**config.mk**
```make
export PLATFORM = ihp-sg13g2
export DESIGN_NAME = fetch_ctrl
export DESIGN_NICKNAME = d
export VERILOG_FILES = /design/src/rtl/fetch_ctrl_pkg.sv /design/src/rtl/sat_counter.sv /design/src/rtl/fetch_ctrl.sv
export SDC_FILE = /design/constraint.sdc
export NUM_CORES = 1
export LEC_CHECK = 0
export ABC_AREA = 1
export BUFFER_PORTS_ARGS = -buffer_cell sg13g2_buf_2
export CORE_ASPECT_RATIO = 0.9
export CORE_MARGIN = 20
export CORE_UTILIZATION = 49
export CTS_CLUSTER_DIAMETER = 40
export DETAILED_ROUTE_END_ITERATION = 16
export PLACE_DENSITY = 0.79
export SKIP_CTS_REPAIR_TIMING = 1
export SYNTH_ARGS = -nofsm -noshare
export SYNTH_HDL_FRONTEND = slang
export SYNTH_SLANG_ARGS = --single-unit
```
**constraint.sdc**
```tcl
create_clock -name clk -period 1.6 [get_ports clk]
set_clock_uncertainty 0.05 [all_clocks]
set_input_delay 0.24 -clock clk [delete_from_list [all_inputs] [get_ports clk]]
set_output_delay 0.24 -clock clk [all_outputs]
set_load 0.05 [all_outputs]
```
**src/rtl/fetch_ctrl_pkg.sv**
```systemverilog
// Shared pipeline definitions: fetch control state encoding, defaults and the
// bubble instruction injected by fetch.
package fetch_ctrl_pkg;

  typedef enum logic [1:0] {
    StRun   = 2'd0,
    StStall = 2'd1,
    StFlush = 2'd2,
    StHalt  = 2'd3
  } ctrl_state_e;

  localparam int unsigned FlushCyclesDefault = 1;
  localparam int unsigned CntWDefault        = 16;

  // addi x0, x0, 0
  localparam logic [31:0] NopInsn = 32'h0000_0013;

endpackage

```
**src/rtl/sat_counter.sv**
```systemverilog
// Saturating up-counter with increment enable and synchronous active-low clear.
module sat_counter #(
  parameter int unsigned Width = 16
) (
  input  logic             clk,
  input  logic             rst,
  input  logic             inc,
  output logic [Width-1:0] count
);

  logic [Width-1:0] count_q;

  always_ff @(posedge clk) begin
    if (!rst) begin
      count_q <= '0;
    end else if (inc && (count_q != '1)) begin
      count_q <= count_q + Width'(1);
    end
  end

  assign count = count_q;

endmodule

```
**src/rtl/fetch_ctrl.sv**
```systemverilog
// Fetch control: redirects on mispredict, inserts bubbles for hazards and
// flush windows, halts on ecall/ebreak, and counts redirects and stall cycles.
module fetch_ctrl
  import fetch_ctrl_pkg::*;
#(
  parameter int unsigned FLUSH_CYCLES = FlushCyclesDefault,
  parameter int unsigned CNT_W        = CntWDefault
) (
  input  logic             clk,
  input  logic             rst,
  input  logic             halt_req,
  input  logic             ex_branch_valid,
  input  logic             ex_branch_miss,
  input  logic [31:0]      ex_branch_target,
  input  logic             load_use_hazard,
  input  logic             imem_ready,
  output logic             nop,
  output logic             branch_miss_contral,
  output logic [31:0]      branch_miss_PC,
  output logic             flush_ifid,
  output logic             flush_idex,
  output logic [1:0]       ctrl_state,
  output logic [CNT_W-1:0] redirect_cnt,
  output logic [CNT_W-1:0] stall_cnt
);

  // Counter holds the number of FLUSH cycles left after the current one.
  localparam logic [1:0] FlushLoad = (FLUSH_CYCLES > 0) ? 2'(FLUSH_CYCLES - 1) : 2'd0;

  ctrl_state_e state_q;
  logic [1:0]  flush_cnt_q;
  logic        redirect;
  logic        hazard;
  logic        stall_inc;

  assign redirect = ex_branch_valid & ex_branch_miss & (state_q != StHalt) & ~halt_req;
  assign hazard   = load_use_hazard | ~imem_ready;

  always_comb begin
    branch_miss_contral = redirect;
    branch_miss_PC      = redirect ? ex_branch_target : 32'd0;
    flush_idex          = redirect;
    flush_ifid          = redirect | (state_q == StFlush);
    nop                 = redirect | (state_q == StFlush) | (state_q == StHalt) |
                          halt_req | hazard;
    ctrl_state          = state_q;
  end

  always_ff @(posedge clk) begin
    if (!rst) begin
      state_q     <= StRun;
      flush_cnt_q <= 2'd0;
    end else if (halt_req || (state_q == StHalt)) begin
      state_q <= StHalt;
    end else if (redirect) begin
      if (FLUSH_CYCLES > 0) begin
        state_q     <= StFlush;
        flush_cnt_q <= FlushLoad;
      end else begin
        state_q <= StRun;
      end
    end else if ((state_q == StFlush) && (flush_cnt_q != 2'd0)) begin
      flush_cnt_q <= flush_cnt_q - 2'd1;
    end else begin
      state_q <= hazard ? StStall : StRun;
    end
  end

  assign stall_inc = nop & (state_q != StHalt);

  sat_counter #(
    .Width(CNT_W)
  ) u_redirect_cnt (
    .clk  (clk),
    .rst  (rst),
    .inc  (redirect),
    .count(redirect_cnt)
  );

  sat_counter #(
    .Width(CNT_W)
  ) u_stall_cnt (
    .clk  (clk),
    .rst  (rst),
    .inc  (stall_inc),
    .count(stall_cnt)
  );

endmodule
```
* After elaboration in Yosys (flattened, before gate mapping)
Index checks and enable logic that the tools add are counted.
** Cells by class
- $add $sub $neg :: 3
- Eq/ne operators :: 6
- Multiplexer cells :: 7
- Bitwise logic cells :: 12
- Reduce and logical (&&, ||, !) cells :: 7
** Operator list (count)
- adder 16 x 1 -> 16 bit, second input constant :: 2
- 2-to-1 mux 32 bit :: 1
- inequality test 16 bit, second input constant :: 2
- 2-to-1 mux 2 bit :: 5
- OR 1 bit :: 5
- AND 1 bit :: 4
- == test 2 bit, second input constant :: 2
- nonzero test 2 bit :: 2
- logical AND 1 bit :: 3
- inequality test 3 bit, second input constant :: 1
- NOT 1 bit :: 3
- inequality test 2 bit, second input constant :: 1
- AND reduction 2 bit :: 1
- subtractor 2 x 1 -> 2 bit, second input constant :: 1
- logical OR 1 bit :: 1
- 2-to-1 mux 1 bit :: 1
** Word-level totals
- Bits in registers :: 36
- Bits of input ports :: 39
- Output and inout port bits :: 70
- Word-level logic and storage cells :: 39

* Longest topological paths before layout
Gate-level depths: netlist of the first run.
- Depth in word-level cells :: 9
- Gate-level depth with buffers :: 15
- Depth with buffers taken out :: 15

* Hierarchy
Synthesis of the first run repeated with hierarchy kept, for this count alone.
** Unflattened totals
- Cell total of the unflattened synthesis :: 308
- Area total of the unflattened synthesis :: 4372.7 um^2
** Modules (own cells, without submodules)
- sat_counter :: times used 2, cells an instance 117, area each 1667.4 um^2, seq. area each 783.8 um^2
- fetch_ctrl :: times used 1, cells an instance 74, area each 1037.8 um^2, seq. area each 196.0 um^2

* Worst setup path before layout of the first run
No wires, ideal clock.
- Path kind :: register to register
- Start :: register state_q[1], in the netlist ctrl_state[1]
- End :: register u_stall_cnt.count_q[5], in the netlist u_stall_cnt.count[5]
- Setup time :: 122 ps
- Arrival time :: 1592 ps
- Data required time :: 1428 ps
- Setup slack :: -164 ps
- Stages on the path, launching flop included :: 12
- Buffers on the path :: 2
- Period minus slack after synthesis :: 1764 ps
- Cells stage by stage :: dfrbpq_1 > nand2_1 > nand2_1 > nor2_1 > inv_1 > nand3_1 > and2_1 > buf_2 > nand2_2 > buf_8 > o21ai_1 > a21oi_2
** On the way
- Cells in the longest elaborated chain, start to end :: 9
- Elaborated cells on any way between the ends :: 11
- Classes of those cells :: eq/ne (3); bitwise (7); reduce/logical (1)
** Ends and longest elaborated chain
- start, declared :: RTL line fetch_ctrl.sv:30 : ctrl_state_e state_q;
- start signal, assigned :: RTL line fetch_ctrl.sv:51 : state_q <= StRun;
- start signal, assigned :: RTL line fetch_ctrl.sv:54 : state_q <= StHalt;
- start signal, assigned :: RTL line fetch_ctrl.sv:57 : state_q <= StFlush;
- inequality test 2 bit :: RTL line fetch_ctrl.sv:36 : assign redirect = ex_branch_valid & ex_branch_miss & (state_q != StHalt) & ~halt_req;
- AND 1 bit (2 in a row) :: RTL line fetch_ctrl.sv:36
- OR 1 bit :: RTL line fetch_ctrl.sv:44 : nop = redirect | (state_q == StFlush) | (state_q == StHalt) |
- OR 1 bit * (2 in a row) :: RTL line fetch_ctrl.sv:44
- OR 1 bit * :: RTL line fetch_ctrl.sv:45 : halt_req | hazard;
- via nop :: RTL line fetch_ctrl.sv:17 : output logic nop,
- AND 1 bit * :: RTL line fetch_ctrl.sv:69 : assign stall_inc = nop & (state_q != StHalt);
- logical AND 1 bit * :: RTL line sat_counter.sv:16 : end else if (inc && (count_q != '1)) begin
- end signal, assigned :: RTL line sat_counter.sv:17 : count_q <= count_q + Width'(1);
- end, declared :: RTL line sat_counter.sv:11 : logic [Width-1:0] count_q;
Mark *: on every way through the listed nets, which the timed path passes. The rest lies on a longest branch.
A chain may end at the register's enable or synchronous reset.

* Final worst setup path of the first run
- Start :: register u_stall_cnt.count_q[0], in the netlist u_stall_cnt.count[0]
- End :: register u_stall_cnt.count_q[7], in the netlist u_stall_cnt.count[7]
** On the way
- Cells in the longest elaborated chain, start to end :: 2
- Elaborated cells on any way between the ends :: 3
- Classes of those cells :: add/sub (1); eq/ne (1); reduce/logical (1)
** Ends and longest elaborated chain
- branches (longest 2 deep; another with adder 16 x 1 -> 16 bit)
Several ways; the timed one is not identified.

==> run summary, run 1 <==
Fin. Hold Viols -> 0
Placed Cells -> 430
Number of top-level pins -> 109
GRT overflow -> 0
Nets@finish -> 503
Hold Crit Class -> input pin to flop
Slew @ Worst Pin -> 0.220 ns
Slew Limit Fails -> 0
MaxCap Viol Count -> 0
WP data required -> 1.65 ns
Clock Path Buffers -> 2
Die area -> 0.0168 mm²
Ratio of cells with drive above 1 in the final layout -> 42.6%
Initial antenna violation count -> 0
Clk pin slew, worst setup/hold paths -> 0.04 ns
Post-synth top flop -> dfrbpq_1
Startpoint Class -> flop
Post-route ant nets -> 0
Worst Reg2Reg Path Length in Cells -> 15
Max transition margin -> 91.2%
Critical path type -> flop to flop
Util after Layout -> 76.9%
Outcome -> finished with violations
GRT Util Overall -> 7.65%
Final setup margin -> -0.0602 ns
Critical path launch point -> u_stall_cnt.count[0]
Pwr/cell area -> 343 mW/mm²
Die H -> 125 µm
Synth area leader -> dfrbpq_1
CP max-delay cell -> dfrbpq_2
Total chip power -> 1970 µW
Final setup fails -> 12
Vias in the first global route -> 2190
Unrepaired setup endpoints after global routing -> true
CP Capture Type -> flop
Drc violations -> 0
Flop2flop setup slack -> -0.06 ns
Worst EP arrival -> 1.71 ns
RR Startpoint -> u_stall_cnt.count[0]
Top area cells in the synthesized netlist -> dfrbpq_1 45%, nor2b_1 8.3%, nand2_1 7.2%
Max VDD drop -> 2.85 mV
Root buffer cell -> buf_4
Distinct cell type count after synthesis -> 27
Fmax -> 602 MHz
P&R area growth vs syn -> 45.9%
TritonCTS clock tree -> done
1st-iter DRT viols -> 97
# diodes -> 0
IO Port Bufs -> 108
CP max FO -> 6
Die width -> 134 µm
CP max stage delay -> 0.20 ns
First-pass GRT wire length -> 14.4 mm
Mapped Cells -> 278
Via count -> 2258
Starting Density -> 52.7%
Hold WS -> 0.241 ns
Avg Vias per Cell -> 4.81
Hpwl dp -> 7.91 mm
FF+latch count, synth -> 36
Post-synth top cells -> 39 x nand2_1, 36 x dfrbpq_1, 36 x nor2b_1, 29 x inv_1, 24 x nor2_1
Core Box Area -> 0.00747 mm²
TNS Setup -> -0.454 ns
Syn avg cell area -> 14.1 µm²
Failing checks -> setup timing
Final Cycle Share -> 104%
Clk Latency, worst-skew pair -> 0.23 ns
Most used cell along the critical path -> nand2_2
CP endpoint -> u_stall_cnt.count[7]
Ys Warns -> 1
Clk sink count -> 36
Drt wl/cell -> 20.8 µm
H-tree depth -> 3
Drt total wl -> 9.74 mm
Min cycle time layout -> 1.66 ns
Inserted Clock Buffers -> 9
Largest net degree at the start of global routing -> 9
Cells along the critical path -> nand2_2, nor2b_2, nand2_2, nor2b_2, nand2_2, nor2_2, nand4_1, nor2_2, nand2_2, nor2_2, nand2_2, nand2_2, buf_1, o21ai_1, a21oi_2
Final GP Congestion -> 0.556
Worst r2r dst -> u_stall_cnt.count[7]
First-pass iteration count of the detailed router -> 4
Sequential area share after synthesis -> 44.8%
TAP cells -> 0
Synthesized cell area -> 0.00393 mm²
Most common cell in the netlist -> nand2_1
Max-fanout violation count -> 0
Final std cells w/o fill -> 469
Post-synth top area share -> 44.8%
Row cnt -> 21
P_leak -> 0.143 µW
[metal layers]
metal	global-route usage (%)	vias to the layer above	wire, µm
Metal5	0	-	0
Metal4	0	0	113
Metal3	12.7	29	4600
Metal2	18.6	976	5020
Metal1	-	1253	-
[worst max-delay path, delay by kind of cell, from the launching register on]
kind	cells	cell delay [ns]
buffers and inverters	1	0.11
AO/OA/AOI/OAI	2	0.15
AND/OR/NAND/NOR	12	1.03
flip-flops	1	0.20
[stage by stage]
stage / setup WS (ns) / area [µm²]
final: -0.0602 / 5740
after global routing: -0.179 / 5740
after CTS: -0.0582 / 5380
after detailed placement: 0.000759 / 5210
after global placement: 0.0580 / 5210
after floorplan: -0.0140 / 4220
[cells in the final DEF (no fill, tap or decap), drive strengths merged]
| cell | Yosys | routed |
|---|---|---|
| a21oi | 27 | 27 |
| buf | 13 | 165 |
| nand3 | 15 | 15 |
| nand2 | 53 | 53 |
| nand4 | 4 | 4 |
| nor2 | 27 | 27 |
| o21ai | 7 | 7 |
| xnor2 | 7 | 7 |
| dfrbpq | 36 | 36 |
| nand2b | 2 | 2 |
| tiehi | 1 | 36 |
| nor2b | 38 | 38 |
| inv | 30 | 34 |
| nor4 | 2 | 2 |
| nor3 | 11 | 11 |
| xor2 | 2 | 2 |
| and2 | 3 | 3 |
[state kept, by name (all words and copies together) (netlist names)]
register,count
ctrl_state,2
flush_cnt_q,2
u_redirect_cnt.count,16
u_stall_cnt.count,16
[where the power goes]
| group | internal [µW] | switching [µW] |
|---|---|---|
| Combinational | 102 | 165 |
| Clock | 234 | 214 |
| Sequential | 1240 | 11.1 |
[worst min path at each step]
stage                    startpoint              to  slack, ns  depth (start not counted)
floorplan            flush_cnt_q[1]  flush_cnt_q[1]       0.21                          2
global placement     flush_cnt_q[1]  flush_cnt_q[1]       0.22                          2
detailed placement   flush_cnt_q[1]  flush_cnt_q[1]       0.23                          2
CTS                 load_use_hazard   ctrl_state[0]       0.23                          3
global route        load_use_hazard   ctrl_state[0]       0.24                          3
finish              load_use_hazard   ctrl_state[0]       0.24                          3
[logic make-up (layout without fill, tap and decap cells)]
logic type,Yosys count,after routing,synth area share (%)
and+or+nand+nor,155,155,34.6
buffers and inverters,43,199,8.63
DFF,36,36,44.8
AOI/OAI and AO/OA,34,34,8.39
xor gates and xnor gates,9,9,3.32
other,1,36,0.185
[layout make-up]
| type | instances | area [µm²] |
|---|---|---|
| repair buffers | 153 | 1380 |
| fillers | 353 | 1730 |
| inverters | 30 | 172 |
| clock buffers | 12 | 152 |
| tie cells | 36 | 261 |
| flip-flops and latches | 36 | 1780 |
| multi-input cells | 198 | 1970 |
| clock inverters | 4 | 21.8 |
No activity file was read; power rests on OpenSTA's default activity.
==> run 2, diff against run 1 <==
--- a/config.mk
+++ b/config.mk
@@ -12,7 +12,7 @@
 export CORE_UTILIZATION = 49
 export CTS_CLUSTER_DIAMETER = 40
 export DETAILED_ROUTE_END_ITERATION = 16
-export PLACE_DENSITY = 0.79
+export PLACE_DENSITY = 0.82
 export SKIP_CTS_REPAIR_TIMING = 1
 export SYNTH_ARGS = -nofsm -noshare
 export SYNTH_HDL_FRONTEND = slang
==> constraint.sdc (replaced) <==
create_clock -name clk -period 1.6 [get_ports clk]
set_clock_uncertainty 0.05 [all_clocks]
set_input_delay 0.32 -clock clk [delete_from_list [all_inputs] [get_ports clk]]
set_output_delay 0.32 -clock clk [all_outputs]
set_load 0.1 [all_outputs]
==> run summary, run 2 (synthesized netlist as in run 1, its figures left out) <==
Initial antenna violation count -> 0 (unchanged)
Number of top-level pins -> 109 (unchanged)
MaxCap Viol Count -> 0 (unchanged)
Most used cell along the critical path -> nand2_2
CP max FO -> 5 (-1)
TritonCTS clock tree -> done
Ratio of cells with drive above 1 in the final layout -> 48.2% (+5.6 points)
Setup Slack @ Placement -> -0.143 ns (-0.143 ns)
TNS Setup -> -5.76 ns (-5.31 ns)
Pwr/cell area -> 313 mW/mm² (-8.6%)
Final setup fails -> 39 (+27)
# diodes -> 0 (unchanged)
Slew @ Worst Pin -> 0.237 ns (+0.0170 ns)
Register Area -> 0.00179 mm² (+0.31%)
Clk sink count -> 36 (unchanged)
Max VDD drop -> 6.98 mV (+150%)
Critical path type -> flop to flop
Final Cycle Share -> 117% (+13 points)
Fillers -> 107 (-70%)
Startpoint Class -> flop
Final GP Congestion -> 0.543 (-2.2%)
Clk Latency, worst-skew pair -> 0.23 ns (about the same)
Outcome -> finished with violations
Post-route ant nets -> 0 (unchanged)
Largest net degree at the start of global routing -> 9 (unchanged)
Min cycle time layout -> 1.87 ns (+0.207 ns)
Nets@finish -> 511 (+1.6%)
Clock Path Buffers -> 2 (unchanged)
Most frequent cells in the layout -> 79 x buf_2, 40 x buf_1, 36 x tiehi, 35 x nor2b_2, 34 x buf_16
GRT overflow -> 0 (unchanged)
Core Box Area -> 0.00747 mm² (unchanged)
GRT Util Overall -> 11.0% (+3.3 points)
H-tree depth -> 3 (unchanged)
Die area -> 0.0168 mm² (unchanged)
First-pass GRT wire length -> 19.6 mm (+36%)
Wl on Metal2 -> 7.89 mm (+57%)
Crit-path leading delay family -> simple AND/OR/NAND/NOR gates
Die H -> 125 µm (unchanged)
P&R area growth vs syn -> 82.3%
Clk pin slew, worst setup/hold paths -> 0.05 ns (about the same)
CP max-delay cell -> dfrbpq_2
Vias in the first global route -> 2440 (+11%)
Avg Vias per Cell -> 6.31 (+31%)
WP data required -> 1.63 ns (-0.02 ns)
Multi-input combinational cell area -> 0.00204 mm² (+3.7%)
Most common cell after layout, fill and taps aside -> buf_2
P_leak -> 0.130 µW (-9.0%)
Drt total wl -> 17.5 mm (+79%)
Max-fanout violation count -> 0 (unchanged)
Starting Density -> 52.7% (unchanged)
Cells along the critical path -> nand2_2, nor2b_2, nand2_2, nor2b_2, nand2_2, nor2_2, nand4_1, nor2_2, nand2_2, nor2_2, nand2_2, nand2_2, buf_2, nor2b_2, nor3_1
Fmax -> 536 MHz (-11%)
Via count -> 3012 (+33%)
Failing checks -> setup timing
Unrepaired setup endpoints after global routing -> true
Fin. Hold Viols -> 0 (unchanged)
Buf+Inv Stages, Crit Path -> 1 (unchanged)
Inserted Clock Buffers -> 9 (unchanged)
CP Capture Type -> flop
First-pass iteration count of the detailed router -> 4 (unchanged)
Worst EP arrival -> 1.89 ns (+0.18 ns)
Drc violations -> 0 (unchanged)
Hpwl dp -> 10.6 mm (+34%)
TAP cells -> 0 (unchanged)
Die width -> 134 µm (unchanged)
Row cnt -> 21 (unchanged)
Max transition margin -> 90.5% (-0.68 points)
Root buffer cell -> buf_4
Final setup margin -> -0.267 ns (-0.207 ns)
Slew Limit Fails -> 0 (unchanged)
Metal3 Wirelength -> 7.34 mm (+60%)
Hold WS -> 0.254 ns (+0.0134 ns)
1st-iter DRT viols -> 364 (+280%)
Top layer in use -> Metal5
Hold Crit Class -> flop to flop
IO Port Bufs -> 108 (unchanged)
Metal4 WL post-DR -> 2.23 mm (+1900%)
Drt wl/cell -> 36.6 µm (+76%)
CP max stage delay -> 0.21 ns (about the same)
## run 2: worst min-delay path: stages, from the launching register on
cell      delay (ns)
dfrbpq_1        0.19
inv_1           0.04
nor3_1          0.04
## run 2: worst paths after layout
path / slack [ns] / to / cells after the start / start
setup reg to reg: -0.27 / u_stall_cnt.count[11] / 15 / u_stall_cnt.count[1]
hold reg to reg: 0.25 / flush_cnt_q[1] / 2 / flush_cnt_q[1]
hold / removal: 0.25 / flush_cnt_q[1] / 2 / flush_cnt_q[1]
setup / recovery: -0.27 / u_stall_cnt.count[11] / 15 / u_stall_cnt.count[1]
## run 2: report_power, final
part | switching (µW) | internal (µW) | total (µW)
Combinational | 296 | 197 | 493
Sequential | 13.8 | 1240 | 1250
Clock | 264 | 236 | 500
Total | 574 | 1670 | 2250
## run 2: metrics by stage
| stage | power [µW] | std cells | area (µm²) | utilization, % |
|---|---|---|---|---|
| after floorplan | 1530 | 313 | 4390 | - |
| after global placement | 1690 | 434 | 6610 | 88.5 |
| after detailed placement | 1700 | 434 | 6610 | 88.5 |
| after CTS | 2160 | 450 | 6780 | 90.8 |
| after global routing | 2280 | 477 | 7170 | 96.0 |
| final | 2250 | 477 | 7170 | 96.0 |
## run 2: area by class of cell
cell class                      instances  share of cell area, %
Timing Repair Buffer                  161                   38.2
Multi-Input combinational cell        198                   28.5
Sequential cell                        36                   24.9
Tie cell                               36                   3.64
Inverter                               30                   2.33
Clock buffer                           12                   2.12
Clock inverter                          4                  0.304
## run 2: per-layer routing
layer | GRT usage [%] | vias to the layer above
Metal5 | 0 | -
Metal4 | 0.948 | 4
Metal3 | 16.1 | 293
Metal2 | 28.4 | 1449
Metal1 | - | 1266
==> run 3, diff against run 2 <==
--- a/config.mk
+++ b/config.mk
@@ -5,14 +5,16 @@
 export SDC_FILE = /design/constraint.sdc
 export NUM_CORES = 1
 export LEC_CHECK = 0
-export ABC_AREA = 1
+export ABC_AREA = 0
 export BUFFER_PORTS_ARGS = -buffer_cell sg13g2_buf_2
 export CORE_ASPECT_RATIO = 0.9
 export CORE_MARGIN = 20
-export CORE_UTILIZATION = 49
+export CORE_UTILIZATION = 48
 export CTS_CLUSTER_DIAMETER = 40
 export DETAILED_ROUTE_END_ITERATION = 16
-export PLACE_DENSITY = 0.82
+export PLACE_DENSITY = 0.81
+export RECOVER_POWER = 50
+export SETUP_SLACK_MARGIN = 0.5
 export SKIP_CTS_REPAIR_TIMING = 1
 export SYNTH_ARGS = -nofsm -noshare
 export SYNTH_HDL_FRONTEND = slang
==> run summary, run 3 <==
Outcome -> stopped before the end
Fail Step -> global routing (5_1_grt)
Run Error -> [ERROR DPL-0038] Utilization greater than 100%, impossible to legalize
Syn avg cell area -> 15.5 µm² (+9.2%)
Clk sink count -> 36 (unchanged)
Post-synth top flop -> dfrbpq_1
Post-synth top cells -> 43 x and2_1, 36 x dfrbpq_1, 23 x nor2_1
Distinct cell type count after synthesis -> 32 (+19%)
Final GP Congestion -> 0.607 (+12%)
FF+latch count, synth -> 36 (unchanged)
Hpwl dp -> 9.16 mm (-13%)
Row cnt -> 21 (unchanged)
Mapped Cells -> 245 (-12%)
Most common cell in the netlist -> and2_1
Root buffer cell -> buf_4
Compound-Gate Fraction of Synth Area -> 8.82% (+0.42 points)
Ys Warns -> 1 (unchanged)
Post-synth top area share -> 46.6% (+1.7 points)
Simple-Gate Fraction of Synth Area -> 34.6% (-0.045 points)
Xor and xnor area share after synthesis -> 4.98% (+1.7 points)
Largest net degree at the start of global routing -> 9
Die H -> 124 µm (-0.59%)
Placed cell areas -> 0.00652 mm² (-1.3%)
Sequential area share after synthesis -> 46.6% (+1.7 points)
Starting Density -> 51.2% (-1.4 points)
IO Port Bufs -> 108 (unchanged)
Mux contribution to synthesized area -> 0.479% (+0.48 points)
Top area cells in the synthesized netlist -> dfrbpq_1 47%, and2_1 10%, nor2_1 4.4%
Synthesized cell area -> 0.00379 mm² (-3.7%)
Synth area leader -> dfrbpq_1
Worst EP post-GRT repair -> branch_miss_PC[6]
H-tree depth -> 3 (unchanged)
Number of top-level pins -> 109 (unchanged)
Inserted Clock Buffers -> 9 (unchanged)
Largest family of logic cells by synthesized area -> simple AND/OR/NAND/NOR gates
Setup Slack @ Placement -> 0.164 ns (+0.307 ns)
Worst ep type -> output port
Clock Path Buffers -> 2 (unchanged)
Die width -> 134 µm (-0.61%)
run 3: cell types whose count changed after synthesis, sizes merged, moves of 5 or more:
cell	previous run	this run
nand2	53	10
and2	3	43
and3	0	6
and4	0	5
nor2b	38	1
inv	30	14
a21oi	27	14
a21o	0	7
run 3: cell families after synthesis:
group                  after synthesis
AO/OA/AOI/OAI                       33
XOR/XNOR                            13
AND/OR/NAND/NOR                    137
flip-flops                          36
multiplexers                         1
buffers and inverters               24
other                                1
run 3: through the flow:
step	util (%)	instances	hold slack (ns)
CTS	90.4	410	0.261
detailed placement	88.2	396	0.242
global placement	88.2	396	0.227
floorplan	-	280	0.216
==> run 4, diff against run 3 <==
--- a/config.mk
+++ b/config.mk
@@ -7,14 +7,11 @@
 export LEC_CHECK = 0
 export ABC_AREA = 0
 export BUFFER_PORTS_ARGS = -buffer_cell sg13g2_buf_2
-export CORE_ASPECT_RATIO = 0.9
 export CORE_MARGIN = 20
-export CORE_UTILIZATION = 48
-export CTS_CLUSTER_DIAMETER = 40
+export CORE_UTILIZATION = 40
 export DETAILED_ROUTE_END_ITERATION = 16
-export PLACE_DENSITY = 0.81
+export PLACE_DENSITY_LB_ADDON = 0.15
 export RECOVER_POWER = 50
-export SETUP_SLACK_MARGIN = 0.5
 export SKIP_CTS_REPAIR_TIMING = 1
 export SYNTH_ARGS = -nofsm -noshare
 export SYNTH_HDL_FRONTEND = slang
==> run summary, run 4 <==
Outcome -> completed
Max VDD drop -> 4.53 mV
Avg Vias per Cell -> 5.17
Most frequent cells in the layout -> 47 x buf_1, 44 x buf_2, 36 x tiehi, 34 x dfrbpq_1, 34 x buf_16
Metal3 Wirelength -> 4.68 mm
Ratio of cells with drive above 1 in the final layout -> 28.0%
Mapped Cells -> 245 (unchanged)
Worst r2r dst -> u_redirect_cnt.count[1]
Number of top-level pins -> 109 (unchanged)
Worst Reg2Reg Path Length in Cells -> 5
Clk sink count -> 36 (unchanged)
Post-synth top flop -> dfrbpq_1
Largest net degree at the start of global routing -> 9
Unrepaired setup endpoints after global routing -> false
Most common cell in the netlist -> and2_1
Top area cells in the synthesized netlist -> dfrbpq_1 47%, and2_1 10%, nor2_1 4.4%
Slew Limit Fails -> 0
Drc violations -> 0
MaxCap Viol Count -> 0
Initial antenna violation count -> 0
Max transition margin -> 82.4%
Fillers -> 440
Sequential area share after synthesis -> 46.6% (unchanged)
Post-synth top cells -> 43 x and2_1, 36 x dfrbpq_1, 23 x nor2_1
WP data required -> 1.23 ns
Final setup fails -> 0
CP max FO -> 8
CP endpoint -> branch_miss_PC[8]
Distinct cell type count after synthesis -> 32 (unchanged)
RR Startpoint -> u_redirect_cnt.count[5]
TritonCTS clock tree -> done
Total chip power -> 2060 µW
1st-iter DRT viols -> 180
H-tree depth -> 3 (unchanged)
Clock Path Buffers -> 2 (unchanged)
Starting Density -> 41.3% (-9.9 points)
Worst EP arrival -> 1.14 ns
Fin. Hold Viols -> 0
Hpwl dp -> 9.21 mm (+0.57%)
Final GP Congestion -> 0.689 (+13%)
Wl on Metal2 -> 6.07 mm
Post-route ant nets -> 0
FF+latch count, synth -> 36 (unchanged)
Root buffer cell -> buf_4
Startpoint Class -> flop
Synth area leader -> dfrbpq_1
Hold depth -> 2
CP Capture Type -> primary output
Via count -> 2118
Register Area -> 0.00177 mm²
Synthesized cell area -> 0.00379 mm² (unchanged)
Most common cell after layout, fill and taps aside -> buf_1
Die width -> 137 µm (+2.7%)
Pwr/cell area -> 319 mW/mm²
Critical path launch point -> ctrl_state[1]
Min cycle time layout -> 1.51 ns
Flop2flop setup slack -> 0.16 ns
IO Port Bufs -> 108 (unchanged)
Fmax -> 660 MHz
Post-synth top area share -> 46.6% (unchanged)
P&R area growth vs syn -> 70.6%
Critical path type -> flop to primary output
Syn avg cell area -> 15.5 µm² (unchanged)
First-pass GRT wire length -> 16.4 mm
Multi-input combinational cell area -> 0.00188 mm²
Core Box Area -> 0.00916 mm²
Max-fanout violation count -> 0
Metal4 WL post-DR -> 130 µm
Hold Crit Class -> flop to flop
Inserted Clock Buffers -> 9 (unchanged)
Slew @ Worst Pin -> 0.440 ns
Row cnt -> 25 (+19%)
Drt total wl -> 10.9 mm
Clk pin slew, worst setup/hold paths -> 0.04 ns
First-pass iteration count of the detailed router -> 4
GRT overflow -> 0
# diodes -> 0
Vias in the first global route -> 2188
Util after Layout -> 70.5%
P_leak -> 0.237 µW
TAP cells -> 0
Die H -> 137 µm (+10%)
Die area -> 0.0188 mm²
Ys Warns -> 1 (unchanged)
Final Cycle Share -> 94.7%
Clk Latency, worst-skew pair -> 0.22 ns
Drt wl/cell -> 26.5 µm
Nets@finish -> 444
GRT Util Overall -> 7.96%
run 4: cell counts after synthesis:
Identical to the previous run, type by type.
run 4: report_power, final:
part	switching [µW]	internal, µW
clock	225	235
sequential	11.6	1230
combinational	217	141
total	453	1610
run 4: final cells by class:
class	instances	area share [%]
Clock buffer	12	2.36
Timing Repair Buffer	124	35.6
Clock inverter	4	0.337
Inverter	14	1.18
Sequential cell	36	27.4
Multi-Input combinational cell	184	29.1
Tie cell	36	4.04
run 4: how the worst min path moves through the flow:
stage               slack [ns]             end           start
floorplan                 0.22  flush_cnt_q[1]  flush_cnt_q[1]
global placement          0.23  flush_cnt_q[1]  flush_cnt_q[1]
detailed placement        0.23  flush_cnt_q[1]  flush_cnt_q[1]
CTS                       0.25  flush_cnt_q[1]  flush_cnt_q[1]
global route              0.26  flush_cnt_q[1]  flush_cnt_q[1]
finish                    0.25  flush_cnt_q[1]  flush_cnt_q[1]
run 4: metal layers:
layer | vias up | global-route usage [%] | part of all wire (%)
Metal4 | 0 | 0 | 1.2
Metal3 | 36 | 12.3 | 43
Metal5 | - | 0 | 0
Metal2 | 933 | 20.5 | 56
Metal1 | 1149 | - | -
run 4: critical path, cell delays in order, from the launching register on:
cell,delay (ns)
dfrbpq_2,0.23
a21oi_2,0.09
nand2_1,0.07
inv_1,0.07
buf_8,0.09
buf_4,0.13
and2_2,0.15
buf_16,0.10
run 4: through the flow:
step | std cells | TNS, ns | hold slack [ns] | setup WS, ns | area, µm²
after floorplan | 280 | -0.637 | 0.216 | -0.0319 | 4070
after global placement | 394 | 0 | 0.231 | 0.111 | 6330
after detailed placement | 394 | 0 | 0.232 | 0.0670 | 6330
after CTS | 410 | 0 | 0.246 | 0.00712 | 6500
after global routing | 410 | 0 | 0.264 | 0.00541 | 6460
final | 410 | 0 | 0.245 | 0.0856 | 6460
run 4: logic make-up (layout without fill, tap and decap cells):
| kind of cell | Yosys count | in the layout | share of synthesized area (%) |
|---|---|---|---|
| AOI/OAI and AO/OA | 33 | 33 | 8.82 |
| xor gates and xnor gates | 13 | 13 | 4.98 |
| buffers and inverters | 24 | 154 | 4.36 |
| DFF | 36 | 36 | 46.6 |
| muxes | 1 | 1 | 0.479 |
| other | 1 | 36 | 0.192 |
| and+or+nand+nor | 137 | 137 | 34.6 |
